==> config.mk <==
export PLATFORM = ihp-sg13g2
export DESIGN_NAME = fix_msg_builder
export DESIGN_NICKNAME = d
export VERILOG_FILES = /design/src/rtl/fix_pkg.sv /design/src/rtl/fix_cksum_ascii.sv /design/src/rtl/fix_msg_builder.sv
export SDC_FILE = /design/constraint.sdc
export NUM_CORES = 1
export LEC_CHECK = 0
export ABC_CLOCK_PERIOD_IN_PS = 1600
export BUFFER_PORTS_ARGS = -buffer_cell sg13g2_buf_4
export CORE_ASPECT_RATIO = 0.7
export CORE_MARGIN = 20
export CORE_UTILIZATION = 50
export DETAILED_ROUTE_END_ITERATION = 7
export MAX_ROUTING_LAYER = Metal4
export PLACE_DENSITY = 0.79
export SLEW_MARGIN = 30
export SYNTH_ARGS = -nofsm -noshare
export SYNTH_HDL_FRONTEND = slang
export SYNTH_HIERARCHICAL = 1
export SYNTH_SLANG_ARGS = --single-unit
==> constraint.sdc <==
create_clock -name clk -period 1.6 [get_ports clk]
set_input_delay 0.16 -clock clk [delete_from_list [all_inputs] [get_ports clk]]
set_output_delay 0.16 -clock clk [all_outputs]
set_load 0.005 [all_outputs]
==> src/rtl/fix_pkg.sv <==
// Shared constants and the builder state type for the FIX transmit path.
//   SOH, EQ, ASCII_ZERO : protocol byte values
//   fix_bld_state_t     : builder FSM states; each state names the kind of
//                         byte currently presented on data_o
package fix_pkg;
  localparam logic [7:0] SOH        = 8'h01;
  localparam logic [7:0] EQ         = 8'h3D;
  localparam logic [7:0] ASCII_ZERO = 8'h30;

  typedef enum logic [3:0] {
    S_IDLE,
    S_SOH_LEAD,
    S_TAG,
    S_EQ,
    S_VALUE,
    S_DELIM,
    S_WAIT_FIELD,
    S_CK_TAG,
    S_CK_DIG,
    S_CK_SOH
  } fix_bld_state_t;
endpackage

==> src/rtl/fix_cksum_ascii.sv <==
// Combinational 8-bit binary to three ASCII decimal digits, zero-filled
// (24 -> "0","2","4").
//   bin   : binary input 0..255
//   hund  : ASCII hundreds digit
//   tens  : ASCII tens digit
//   units : ASCII units digit
module fix_cksum_ascii
  import fix_pkg::*;
(
  input  logic [7:0] bin,
  output logic [7:0] hund,
  output logic [7:0] tens,
  output logic [7:0] units
);
  logic [7:0] q10;

  always_comb begin
    q10   = bin / 8'd10;
    hund  = ASCII_ZERO + (bin / 8'd100);
    tens  = ASCII_ZERO + (q10 % 8'd10);
    units = ASCII_ZERO + (bin % 8'd10);
  end
endmodule

==> src/rtl/fix_msg_builder.sv <==
// FIX message serializer. Accepts one tag/value field per handshake and emits
// SOH, then "tag=value<SOH>" per field, then (optionally) "10=ddd<SOH>", one
// byte per cycle on a registered valid/ready stream.
// Build option: FIX_BUILDER_CHECKSUM_EN appends the checksum trailer and
// makes checksum_o / checksum_valid_o live; otherwise they are tied to 0.
// Ports:
//   clk, rst           : clock, asynchronous active-low reset
//   field_valid_i/ready_o, tag_i, value_i, field_last_i : field input
//   data_o, data_valid_o, data_ready_i                   : byte stream out
//   start_of_header_o  : leading SOH accepted (pulse)
//   end_of_message_o   : final SOH accepted (pulse)
//   busy_o             : message in progress
//   checksum_o, checksum_valid_o : running byte sum mod 256 and its valid
module fix_msg_builder
  import fix_pkg::*;
#(
  parameter int TAG_BYTES   = 4,
  parameter int VALUE_BYTES = 32
) (
  input  logic                     clk,
  input  logic                     rst,
  input  logic                     field_valid_i,
  output logic                     field_ready_o,
  input  logic [8*TAG_BYTES-1:0]   tag_i,
  input  logic [8*VALUE_BYTES-1:0] value_i,
  input  logic                     field_last_i,
  output logic [7:0]               data_o,
  output logic                     data_valid_o,
  input  logic                     data_ready_i,
  output logic                     start_of_header_o,
  output logic                     end_of_message_o,
  output logic                     busy_o,
  output logic [7:0]               checksum_o,
  output logic                     checksum_valid_o
);
  localparam int TW = (TAG_BYTES   > 1) ? $clog2(TAG_BYTES)   : 1;
  localparam int VW = (VALUE_BYTES > 1) ? $clog2(VALUE_BYTES) : 1;

  fix_bld_state_t state;

  logic [TAG_BYTES-1:0][7:0]   tag_r;
  logic [VALUE_BYTES-1:0][7:0] val_r;
  logic                        last_r;
  logic [TW-1:0]               tag_pos_r, tptr, tpos_in;
  logic [VW-1:0]               val_pos_r, vptr, vpos_in;
  logic                        val_zero_r, tag_zero_in, val_zero_in;
  logic [7:0]                  cksum;
  logic [7:0]                  ck_hund, ck_tens, ck_units;
  logic                        accept, adv, start_msg;

  assign accept    = field_valid_i & field_ready_o;
  assign adv       = data_valid_o & data_ready_i;
  assign start_msg = (state == S_IDLE) & accept & ~tag_zero_in;
  assign busy_o    = (state != S_IDLE);
  assign start_of_header_o = adv & (state == S_SOH_LEAD);

  // Position of the most significant nonzero byte; bytes above it are the
  // zero padding that is stripped on output.
  always_comb begin
    tpos_in     = '0;
    tag_zero_in = 1'b1;
    for (int i = 0; i < TAG_BYTES; i++) begin
      if (tag_i[8*i +: 8] != 8'h00) begin
        tpos_in     = TW'(i);
        tag_zero_in = 1'b0;
      end
    end
    vpos_in     = '0;
    val_zero_in = 1'b1;
    for (int i = 0; i < VALUE_BYTES; i++) begin
      if (value_i[8*i +: 8] != 8'h00) begin
        vpos_in     = VW'(i);
        val_zero_in = 1'b0;
      end
    end
  end

  always_ff @(posedge clk or negedge rst) begin
    if (!rst) begin
      tag_r      <= '0;
      val_r      <= '0;
      last_r     <= 1'b0;
      tag_pos_r  <= '0;
      val_pos_r  <= '0;
      val_zero_r <= 1'b0;
    end else if (accept) begin
      tag_r      <= tag_i;
      val_r      <= value_i;
      last_r     <= field_last_i;
      tag_pos_r  <= tpos_in;
      val_pos_r  <= vpos_in;
      val_zero_r <= val_zero_in;
    end
  end

  // Sum of every byte from the leading SOH through the last field's SOH;
  // trailer bytes are never added, so the value is frozen while they go out.
  always_ff @(posedge clk or negedge rst) begin
    if (!rst)
      cksum <= '0;
    else if (start_msg)
      cksum <= '0;
    else if (adv && (state inside {S_SOH_LEAD, S_TAG, S_EQ, S_VALUE, S_DELIM}))
      cksum <= cksum + data_o;
  end

  fix_cksum_ascii u_ck (
    .bin   (cksum),
    .hund  (ck_hund),
    .tens  (ck_tens),
    .units (ck_units)
  );

`ifdef FIX_BUILDER_CHECKSUM_EN
  logic [1:0] ck_idx;
  logic       ck_vld;

  assign end_of_message_o = adv & (state == S_CK_SOH);
  assign checksum_o       = cksum;
  assign checksum_valid_o = ck_vld;

  always_ff @(posedge clk or negedge rst) begin
    if (!rst)
      ck_vld <= 1'b0;
    else if (start_msg)
      ck_vld <= 1'b0;
    else if ((adv && state == S_DELIM && last_r) ||
             (state == S_WAIT_FIELD && accept && tag_zero_in && field_last_i))
      ck_vld <= 1'b1;
  end
`else
  logic unused_ck;
  assign unused_ck        = ^{ck_hund, ck_tens, ck_units};
  assign end_of_message_o = adv & (state == S_DELIM) & last_r;
  assign checksum_o       = '0;
  assign checksum_valid_o = 1'b0;
`endif

  // data_o always holds the byte of the current state; on acceptance the
  // next byte is loaded in the same edge, so there are no bubbles.
  always_ff @(posedge clk or negedge rst) begin
    if (!rst) begin
      state         <= S_IDLE;
      data_o        <= '0;
      data_valid_o  <= 1'b0;
      field_ready_o <= 1'b0;
      tptr          <= '0;
      vptr          <= '0;
`ifdef FIX_BUILDER_CHECKSUM_EN
      ck_idx        <= '0;
`endif
    end else begin
      case (state)
        S_IDLE: begin
          field_ready_o <= 1'b1;
          if (accept && !tag_zero_in) begin
            state         <= S_SOH_LEAD;
            data_o        <= SOH;
            data_valid_o  <= 1'b1;
            field_ready_o <= 1'b0;
          end
        end
        S_WAIT_FIELD: begin
          if (accept) begin
            if (!tag_zero_in) begin
              state         <= S_TAG;
              data_o        <= tag_i[8*tpos_in +: 8];
              tptr          <= tpos_in;
              data_valid_o  <= 1'b1;
              field_ready_o <= 1'b0;
            end else if (field_last_i) begin
              // dropped last field: close the message that already started
`ifdef FIX_BUILDER_CHECKSUM_EN
              state         <= S_CK_TAG;
              data_o        <= 8'h31;
              ck_idx        <= '0;
              data_valid_o  <= 1'b1;
              field_ready_o <= 1'b0;
`else
              state         <= S_IDLE;
`endif
            end
          end
        end
        S_SOH_LEAD: if (adv) begin
          state  <= S_TAG;
          data_o <= tag_r[tag_pos_r];
          tptr   <= tag_pos_r;
        end
        S_TAG: if (adv) begin
          if (tptr == '0) begin
            state  <= S_EQ;
            data_o <= EQ;
          end else begin
            data_o <= tag_r[tptr - 1'b1];
            tptr   <= tptr - 1'b1;
          end
        end
        S_EQ: if (adv) begin
          if (val_zero_r) begin
            state  <= S_DELIM;
            data_o <= SOH;
          end else begin
            state  <= S_VALUE;
            data_o <= val_r[val_pos_r];
            vptr   <= val_pos_r;
          end
        end
        S_VALUE: if (adv) begin
          if (vptr == '0) begin
            state  <= S_DELIM;
            data_o <= SOH;
          end else begin
            data_o <= val_r[vptr - 1'b1];
            vptr   <= vptr - 1'b1;
          end
        end
        S_DELIM: if (adv) begin
          if (!last_r) begin
            state         <= S_WAIT_FIELD;
            data_valid_o  <= 1'b0;
            field_ready_o <= 1'b1;
          end else begin
`ifdef FIX_BUILDER_CHECKSUM_EN
            state  <= S_CK_TAG;
            data_o <= 8'h31;
            ck_idx <= '0;
`else
            state         <= S_IDLE;
            data_valid_o  <= 1'b0;
            field_ready_o <= 1'b1;
`endif
          end
        end
`ifdef FIX_BUILDER_CHECKSUM_EN
        // "1" is presented on entry; ck_idx tracks the byte on data_o
        S_CK_TAG: if (adv) begin
          case (ck_idx)
            2'd0:    data_o <= ASCII_ZERO;
            2'd1:    data_o <= EQ;
            default: data_o <= ck_hund;
          endcase
          if (ck_idx == 2'd2) begin
            state  <= S_CK_DIG;
            ck_idx <= '0;
          end else begin
            ck_idx <= ck_idx + 2'd1;
          end
        end
        S_CK_DIG: if (adv) begin
          case (ck_idx)
            2'd0:    data_o <= ck_tens;
            2'd1:    data_o <= ck_units;
            default: data_o <= SOH;
          endcase
          if (ck_idx == 2'd2) begin
            state  <= S_CK_SOH;
            ck_idx <= '0;
          end else begin
            ck_idx <= ck_idx + 2'd1;
          end
        end
        S_CK_SOH: if (adv) begin
          state         <= S_IDLE;
          data_valid_o  <= 1'b0;
          field_ready_o <= 1'b1;
        end
`endif
        default: begin
          state         <= S_IDLE;
          data_valid_o  <= 1'b0;
          field_ready_o <= 1'b0;
        end
      endcase
    end
  end
endmodule

==> run metrics, run 1 <==
Avg WL per Cell 47.0 µm; simple-gate portion of the synthesized area 0.118; ys flop type dfrbpq_1; leakage power 1800 nW; Ports 315; CP delay by family, top simple AND/OR/NAND/NOR gates; GPL Wtd Cong 0.902; Die Height 257 µm; Total Power 41.1 mW; Worst Hold Class input pin to flip-flop; die area approximately 90000 µm²; Tapcell Cnt 0; worst endpoint data arrival time 1.80 ns; Post-Syn Instances 1685; crit-path max FO 4; die width 350 µm; Max VDD drop 18.8 mV; top cells by count, synth mux2_1 (320), dfrbpq_1 (317), o21ai_1 (124); total track usage 0.207; sequence of cells on the critical path buf_4 -> nor4_1 -> buf_1 -> nand4_1 -> buf_1 -> nor2_1 -> nand4_1 -> nor4_2 -> a21o_1; unrepaired setup endpoints after global routing yes; hold_buf cts 0; Final Routed Wirelength 108 mm; CTS buffer count 49; status complete, but fails checks; Slowest Stage Delay on Critical Path 0.29 ns; CTS max path bufs 3; largest net degree at the start of global routing 9; Setup Skew roughly 0.0096 ns; ant diodes 0; Final WS setup -0.0475 ns; final-report hold violation count 0; Vias/cell 7.70; Post-Syn Area 33700 µm²; Final period util 1.03; slowest library cell on the worst path nor4_2; Clk Latency, worst-skew pair 0.27 ns; CP startpoint kind input pin; Compound-Gate Fraction of Synth Area 0.0956; max_cap viols 0; DR DRC count 0; maximum clock rate 0.607 GHz; kind of critical path input pin to flip-flop; Final ANT Viol Nets 0; DR pass1 iterations 6; Worst-Margin Slew 0.476 ns; mux contribution to synthesized area 0.277; synthesized flop and latch total 317; max_slew headroom 0.810; post-synthesis cell type count 33; first-pass GRT wire length 150 mm; Mean Syn Cell Area 20.0 µm²; clock sinks ~320; H-tree levels 3; yosys synthesis warning count 3; share of layout cells above drive strength 1 0.217; CTS tree done; core area between 60000 and 70000 µm²; top cells by area, synth dfrbpq_1 (46%), mux2_1 (17%), mux4_1 (11%), o21ai_1 (3.3%), nor4_1 (2.5%); failing checks negative setup slack; top-count cell post-synth mux2_1; gr ovfl total 0; final net count 2592; DR vias between 15k and 20k; Port Buffers 305; synthesis-to-layout area growth 27.1%; post-layout min period about 1.6 ns; initial core utilization 0.514; setup violators final 1; vias in the first global route 17.6k; Power Density 959 nW/µm²; Crit. End Element flip-flop; # rows between 50 and 60; initial antenna violation count 0; crit path buf inv count 3; clock slew at reported path FFs roughly 0.030 ns; register area share after synthesis 0.460; critical path required time between 1.5 and 2 ns; largest family of logic cells by synthesized area multiplexers; post-synth top area share 0.460; cell taking the most area after synthesis dfrbpq_1; reg2reg setup slack 0.01 ns; Final Cell Area 42900 µm²; Area after DPL 40300 µm²; CTS Root Cell buf_16; XOR/XNOR Fraction of Synth Area 0.000430; max-fanout violation count 0; DP Wirelength 89.2 mm; Final Max Tran Viols 0; DRT iter0 DRCs 1850
[tightest hold or removal path, delay by kind of cell]
family | cells | cell delay (ns)
buffers and inverters | 1 | 0.06
AND/OR/NAND/NOR | 1 | 0.05
AO/OA/AOI/OAI | 1 | 0.04
[state kept, by name, summed over array words and instances (netlist names)]
| name | cells |
|---|---|
| data_o | 8 |
| data_valid_o | 1 |
| field_ready_o | 1 |
| last_r | 1 |
| state | 3 |
| tag_pos_r | 2 |
| tag_r | 32 |
| tptr | 2 |
| val_pos_r | 5 |
| val_r | 256 |
| val_zero_r | 1 |
| vptr | 5 |
[metal layers]
metal	share of wire	global-route usage	wire length, µm
Metal3	0.52	0.285	56300
Metal5	0	-	0
Metal2	0.40	0.309	43400
Metal4	0.076	0.00755	8240
[layout make-up]
type	instances	area [µm²]
Clock buffer	50	2250
Fill cell	2968	22800
Inverter	48	261
Multi-Input combinational cell	1156	16600
Sequential cell	317	15500
Tie cell	9	65.3
Timing Repair Buffer	718	8100
[path summary, 6_finish.rpt]
kind / cells past startpoint / to / start
setup / recovery: 9 / val_zero_r$_DFFE_PN0P_ / value_i[174]
hold / removal: 3 / val_r[91]$_DFFE_PN0P_ / value_i[91]
setup reg to reg: 10 / data_o[5]$_DFFE_PN0P_ / vptr[1]$_DFFE_PN0P_
hold reg to reg: 2 / tag_r[18]$_DFFE_PN0P_ / tag_r[18]$_DFFE_PN0P_
max in group asynchronous: 4 / val_r[10]$_DFFE_PN0P_ / rst
min in group asynchronous: 2 / val_r[80]$_DFFE_PN0P_ / rst
[cell usage in the layout (no fill, tap or decap), types with 74 or more instances in the layout]
cell type,count
mux2_1,320
mux4_1,93
dfrbpq_1,312
buf_1,296
a21oi_1,84
buf_4,323
nand2_1,100
buf_2,74
o21ai_1,124
nor4_1,75
[cells by family after synthesis]
family | count (synthesis)
simple gates | 426
mux | 413
flops | 317
compound gates | 316
buf+inv | 211
xor+xnor | 1
other cells | 1
[timing repair]
item	4_1_cts	5_1_grt
endpoints found under the setup margin	5	15
pin swaps	1	18
cloned	0	0
setup buffers	0	6
gates resized for setup	6	40
[power breakdown]
group | internal [mW] | switching, mW
logic | 7.71 | 6.95
registers | 16.1 | 3.41
clock network | 4.50 | 2.43
total | 28.3 | 12.8
[per-stage QoR]
stage	utilization	hold slack, ns	std cells	TNS [ns]	setup WS [ns]
final	0.653	0.0649	2298	-0.0475	-0.0475
after global routing	0.653	0.0464	2298	-0.0325	-0.0209
after CTS	0.649	0.0287	2292	0	0.00209
after detailed placement	0.615	0.311	2242	-0.741	-0.455
after global placement	0.615	0.289	2242	-0.810	-0.455
after floorplan	-	0.256	1693	0	0.0604
Power figures use the tool's default switching activity.
==> inputs of run 2 (changes only) <==
--- a/config.mk
+++ b/config.mk
@@ -5,14 +5,15 @@
 export SDC_FILE = /design/constraint.sdc
 export NUM_CORES = 1
 export LEC_CHECK = 0
-export ABC_CLOCK_PERIOD_IN_PS = 1600
+export ABC_CLOCK_PERIOD_IN_PS = 1520
 export BUFFER_PORTS_ARGS = -buffer_cell sg13g2_buf_4
+export CAP_MARGIN = 20
 export CORE_ASPECT_RATIO = 0.7
 export CORE_MARGIN = 20
 export CORE_UTILIZATION = 50
 export DETAILED_ROUTE_END_ITERATION = 7
 export MAX_ROUTING_LAYER = Metal4
-export PLACE_DENSITY = 0.79
+export PLACE_DENSITY = 0.76
 export SLEW_MARGIN = 30
 export SYNTH_ARGS = -nofsm -noshare
 export SYNTH_HDL_FRONTEND = slang
==> constraint.sdc (replaced) <==
create_clock -name clk -period 1.52 [get_ports clk]
set_input_delay 0.152 -clock clk [delete_from_list [all_inputs] [get_ports clk]]
set_output_delay 0.152 -clock clk [all_outputs]
set_load 0.005 [all_outputs]
==> run metrics, run 2 (synthesis gave the netlist of run 1 again) <==
worst reg2reg path depth 10; Clk Latency, worst-skew pair between 0.2 and 0.3 ns; Final WS setup -0.0849 ns; Layout fillers 2971; status complete, but fails checks; CTS tree done; Tapcell Cnt 0; Final Routed Wirelength 108 mm; sum of negative setup slack -0.427 ns; die width 350 µm; WHS Path Cells 3; GR Util Metal2 0.303; post-layout min period 1.60 ns; Top Usage Layer GRT Metal2; Power Density 1010 nW/µm²; initial core utilization 0.514; failing checks negative setup slack; core area 65600 µm²; Port Buffers 305; CTS max path bufs 3; Final Cell Area 43500 µm²; critical path required time 1.68 ns; Largest regs val_r x256, tag_r x32, data_o x8; grt Metal4 use 0.00285; vias in the first global route 17.9k; # rows 56; ant diodes 0; Comb power frac 0.365; Final Max Tran Viols 0; CTS buffer count 49; clock slew at reported path FFs 0.03 ns; Largest Register val_r; DRT iter0 DRCs 1761; Die Height 257 µm; unrepaired setup endpoints after global routing yes; gr ovfl total 0; clock sinks about 320; Final period util 1.06; worst endpoint data arrival time 1.77 ns; share of layout cells above drive strength 1 0.228; DR vias 17.8k; H-tree levels 3; crit-path max FO 2; GPL Wtd Cong 0.804; sw frac 0.311; Worst-Margin Slew 0.490 ns; Pint 30.1 mW; max_cap viols 0; clock share of power 0.167; DR pass1 iterations 8; initial antenna violation count 0; maximum clock rate 0.623 GHz; Util after Layout 0.662; max-fanout violation count 0; total track usage 0.209; CP startpoint kind input pin; max_slew headroom 0.805; synthesis-to-layout area growth 28.9%; share of power burned in registers 0.467; Ports 315; Max VDD drop 19.0 mV; DR DRC count 0; fraction of Metal3 tracks used by global routing 0.298; most common cell after layout, fill and taps aside buf_4; Crit. End Element flip-flop; Avg WL per Cell 46.1 µm; most frequent cells in the layout buf_4 (327), mux2_1 (319), buf_1 (316); setup violators final 8; Worst Hold Class input pin to flip-flop; final net count 2644; max reg flops 256; final-report hold violation count 0; Setup Skew ~0.014 ns; CTS Root Cell buf_16; reg2reg setup slack -0.08 ns; Switch Pwr 13.6 mW; Vias/cell 7.56; first-pass GRT wire length 151 mm; Final ANT Viol Nets 0; kind of critical path input pin to flip-flop; Area after DPL just over 40000 µm²; leakage power 1770 nW; die area 90200 µm²; DP Wirelength around 90 mm; largest net degree at the start of global routing 9
-- run 2: worst max-delay path: stages --
cell and delay [ns]:
buf_4 0.07, nor4_1 0.34, nand4_1 0.21, buf_2 0.14, nor2_1 0.09, buf_2 0.11, nand4_1 0.16, nor4_1 0.35
a21o_1 0.15
-- run 2: final timing paths --
kind,from,end
worst max register to register,vptr[1]$_DFFE_PN0P_,data_o[4]$_DFFE_PN0P_
worst min register to register,tag_r[13]$_DFFE_PN0P_,tag_r[13]$_DFFE_PN0P_
worst max-delay path,value_i[243],val_zero_r$_DFFE_PN0P_
max in group asynchronous,rst,val_r[120]$_DFFE_PN0P_
min in group asynchronous,rst,tptr[0]$_DFFE_PN0P_
worst min-delay path,tag_i[13],tag_r[13]$_DFFE_PN0P_
-- run 2: final cells by class --
cell class,instances,area [µm²],share of cell area
multi-input combinational,1156,16700,0.383
sequential,317,15500,0.357
timing repair buffer,770,8690,0.200
clock buffer,50,2250,0.0517
inverter,48,261,0.00601
tie,9,65.3,0.00150
-- run 2: timing repair --
| item | CTS | global route |
|---|---|---|
| hold endpoints to repair | 2 | 0 |
| hold buffers | 2 | 0 |
| setup buffers | 0 | 5 |
| setup endpoints to repair | 10 | 41 |
| resized for setup | 14 | 58 |
| pin swaps | 4 | 32 |
-- run 2: power groups by stage --
stage / clock, mW / sequential [mW] / combinational (mW)
detailed placement: 0 / 20.1 / 14.8
global placement: 0 / 20.0 / 14.4
global route: 7.51 / 20.5 / 16.5
CTS: 7.24 / 20.1 / 14.9
finish: 7.32 / 20.4 / 16.0
floorplan: 0 / 18.2 / 10.1
-- run 2: metrics by stage --
| stage | hold slack, ns | instances | power, mW | setup slack (ns) |
|---|---|---|---|---|
| after floorplan | 0.248 | 1693 | 28.3 | 0.0269 |
| after global placement | 0.286 | 2291 | 34.5 | -0.222 |
| after detailed placement | 0.301 | 2293 | 34.9 | -0.269 |
| after CTS | 0.00315 | 2345 | 42.3 | 0.000438 |
| after global routing | 0.00944 | 2350 | 44.5 | -0.0801 |
| final | 0.0480 | 2350 | 43.7 | -0.0849 |
-- run 2: metal layers --
layer / routed length (µm) / up-vias
Metal1: - / 8006
Metal2: 43000 / 8535
Metal3: 58400 / 1218
Metal4: 6860 / 0
Metal5: 0 / -
==> inputs of run 3 (changes only) <==
--- a/config.mk
+++ b/config.mk
@@ -14,6 +14,7 @@
 export DETAILED_ROUTE_END_ITERATION = 7
 export MAX_ROUTING_LAYER = Metal4
 export PLACE_DENSITY = 0.76
+export RECOVER_POWER = 50
 export SLEW_MARGIN = 30
 export SYNTH_ARGS = -nofsm -noshare
 export SYNTH_HDL_FRONTEND = slang
==> run metrics, run 3 (synthesis gave the netlist of run 1 again) <==
Final Cell Area 43400 µm²; setup violators final 9; initial core utilization 0.514; first-pass GRT wire length 151 mm; DRT Metal2 WL between 40 and 50 mm; initial antenna violation count 0; Crit. End Element flip-flop; most common cell after layout, fill and taps aside buf_1; Metal4 wire len 6.77 mm; WHS Path Cells 3; Worst Min Path Start tag_i[13]; Final period util 1.04; Final WS setup -0.0648 ns; share of layout cells above drive strength 1 0.223; Worst Hold Class input pin to flip-flop; register area 15500 µm²; max_slew headroom 0.809; crit-path max FO 2; unrepaired setup endpoints after global routing yes; Layout fillers 2976; max-fanout violation count 0; final-report hold violation count 0; vias in the first global route 17.9k; CP startpoint kind input pin; ant diodes 0; CTS tree done; kind of critical path input pin to flip-flop; Area after DPL 40800 µm²; core area between 60000 and 70000 µm²; status complete, but fails checks; # rows 56; clock slew at reported path FFs roughly 0.03 ns; Tapcell Cnt 0; Final Routed Wirelength 108 mm; footprint of the multi-input gates 16700 µm²; worst reg2reg path depth 10; WL Metal3 58.3 mm; Ports 315; Max VDD drop 18.9 mV; worst r2r src vptr[1]$_DFFE_PN0P_; failing checks negative setup slack; Clk Latency, worst-skew pair 0.28 ns; Setup Skew 0.0119 ns; CTS buffer count slightly below 50; reg2reg setup slack -0.06 ns; Avg WL per Cell roughly 46 µm; largest net degree at the start of global routing 9; max_cap viols 0; Reg-to-Reg End data_o[4]$_DFFE_PN0P_; H-tree levels 3; post-layout min period 1.58 ns; GPL Wtd Cong 0.804; Vias/cell between 7 and 8; final net count between 2k and 3k; DR vias 17.6k; die area 90200 µm²; Final ANT Viol Nets 0; Largest Register val_r; CTS max path bufs 3; Final Max Tran Viols 0; Port Buffers 305; gr ovfl total 0; Min Hold Slack around 0.048 ns; DRT iter0 DRCs 1686; Power Density slightly above 1000 nW/µm²; max reg flops 256; Die Height 257 µm; DP Wirelength 90.7 mm; worst endpoint data arrival time 1.75 ns; critical path required time 1.68 ns; Worst-Margin Slew slightly below 0.5 ns; leakage power roughly 1800 nW; total track usage 0.209; synthesis-to-layout area growth 28.7%; maximum clock rate 0.631 GHz; hold endpoint tag_r[13]$_DFFE_PN0P_; die width 350 µm; most frequent cells in the layout buf_1 (328), buf_4 (325), mux2_1 (319); clock sinks around 320; Largest regs val_r x256, tag_r x32, data_o x8; DR DRC count 0; DR pass1 iterations 5; CTS Root Cell buf_16
[run 3: cell count changes in the layout (fill, tap and decap cells not counted)]
cell and change:
dlygate4sd2_1 +1, buf_4 -2, buf_2 -10, buf_8 -1
buf_1 +12
[run 3: cell type report]
cell class / count / area share
clock buffer: 50 / 0.0517
inverter: 48 / 0.00602
multi-input combinational: 1156 / 0.384
sequential: 317 / 0.358
tie: 9 / 0.00150
timing repair buffer: 770 / 0.199
[run 3: per-layer routing]
metal / vias to the layer above / global-route usage / part of all wire
Metal2: 8451 / 0.303 / 0.40
Metal1: 8010 / - / -
Metal3: 1151 / 0.298 / 0.54
Metal5: - / - / 0
Metal4: 0 / 0.00285 / 0.063
[run 3: what timing repair did]
action | in CTS | in global routing
endpoints found under the hold margin | 2 | 0
hold buffers | 2 | 0
resized for setup | 14 | 58
setup buffers | 0 | 5
setup endpoints to repair | 10 | 41
pin swaps | 4 | 32
[run 3: how the worst max path moves through the flow]
stage / cells past startpoint / end / slack (ns) / startpoint
floorplan: 8 / data_o[3]$_DFFE_PN0P_ / 0.03 / val_pos_r[2]$_DFFE_PN0P_
finish: 9 / val_zero_r$_DFFE_PN0P_ / -0.06 / value_i[243]
detailed placement: 8 / val_zero_r$_DFFE_PN0P_ / -0.27 / value_i[243]
CTS: 9 / data_o[2]$_DFFE_PN0P_ / 0.0004 / vptr[0]$_DFFE_PN0P_
global placement: 8 / val_zero_r$_DFFE_PN0P_ / -0.22 / value_i[243]
global route: 9 / data_o[2]$_DFFE_PN0P_ / -0.08 / val_pos_r[1]$_DFFE_PN0P_
[run 3: power breakdown]
group	total (mW)	switching [mW]	internal, mW
Sequential	20.4	3.51	16.9
Combinational	15.9	7.51	8.44
Clock	7.32	2.57	4.74
Total	43.7	13.6	30.1
[run 3: worst max-delay path, stage by stage]
cell     delay, ns
buf_4         0.07
nor4_1        0.32
nand4_1       0.21
buf_2         0.14
nor2_1        0.09
buf_2         0.11
nand4_1       0.16
nor4_1        0.35
a21o_1        0.15
[run 3: metrics by stage]
stage / TNS (ns) / std cells / utilization / setup slack (ns) / total power, mW
floorplan: 0 / 1693 / - / 0.0269 / 28.3
global placement: -0.621 / 2291 / 0.622 / -0.222 / 34.5
detailed placement: -1.05 / 2293 / 0.622 / -0.269 / 34.9
CTS: 0 / 2345 / 0.657 / 0.000438 / 42.3
global route: -0.423 / 2350 / 0.662 / -0.0801 / 44.5
finish: -0.303 / 2350 / 0.662 / -0.0648 / 43.7
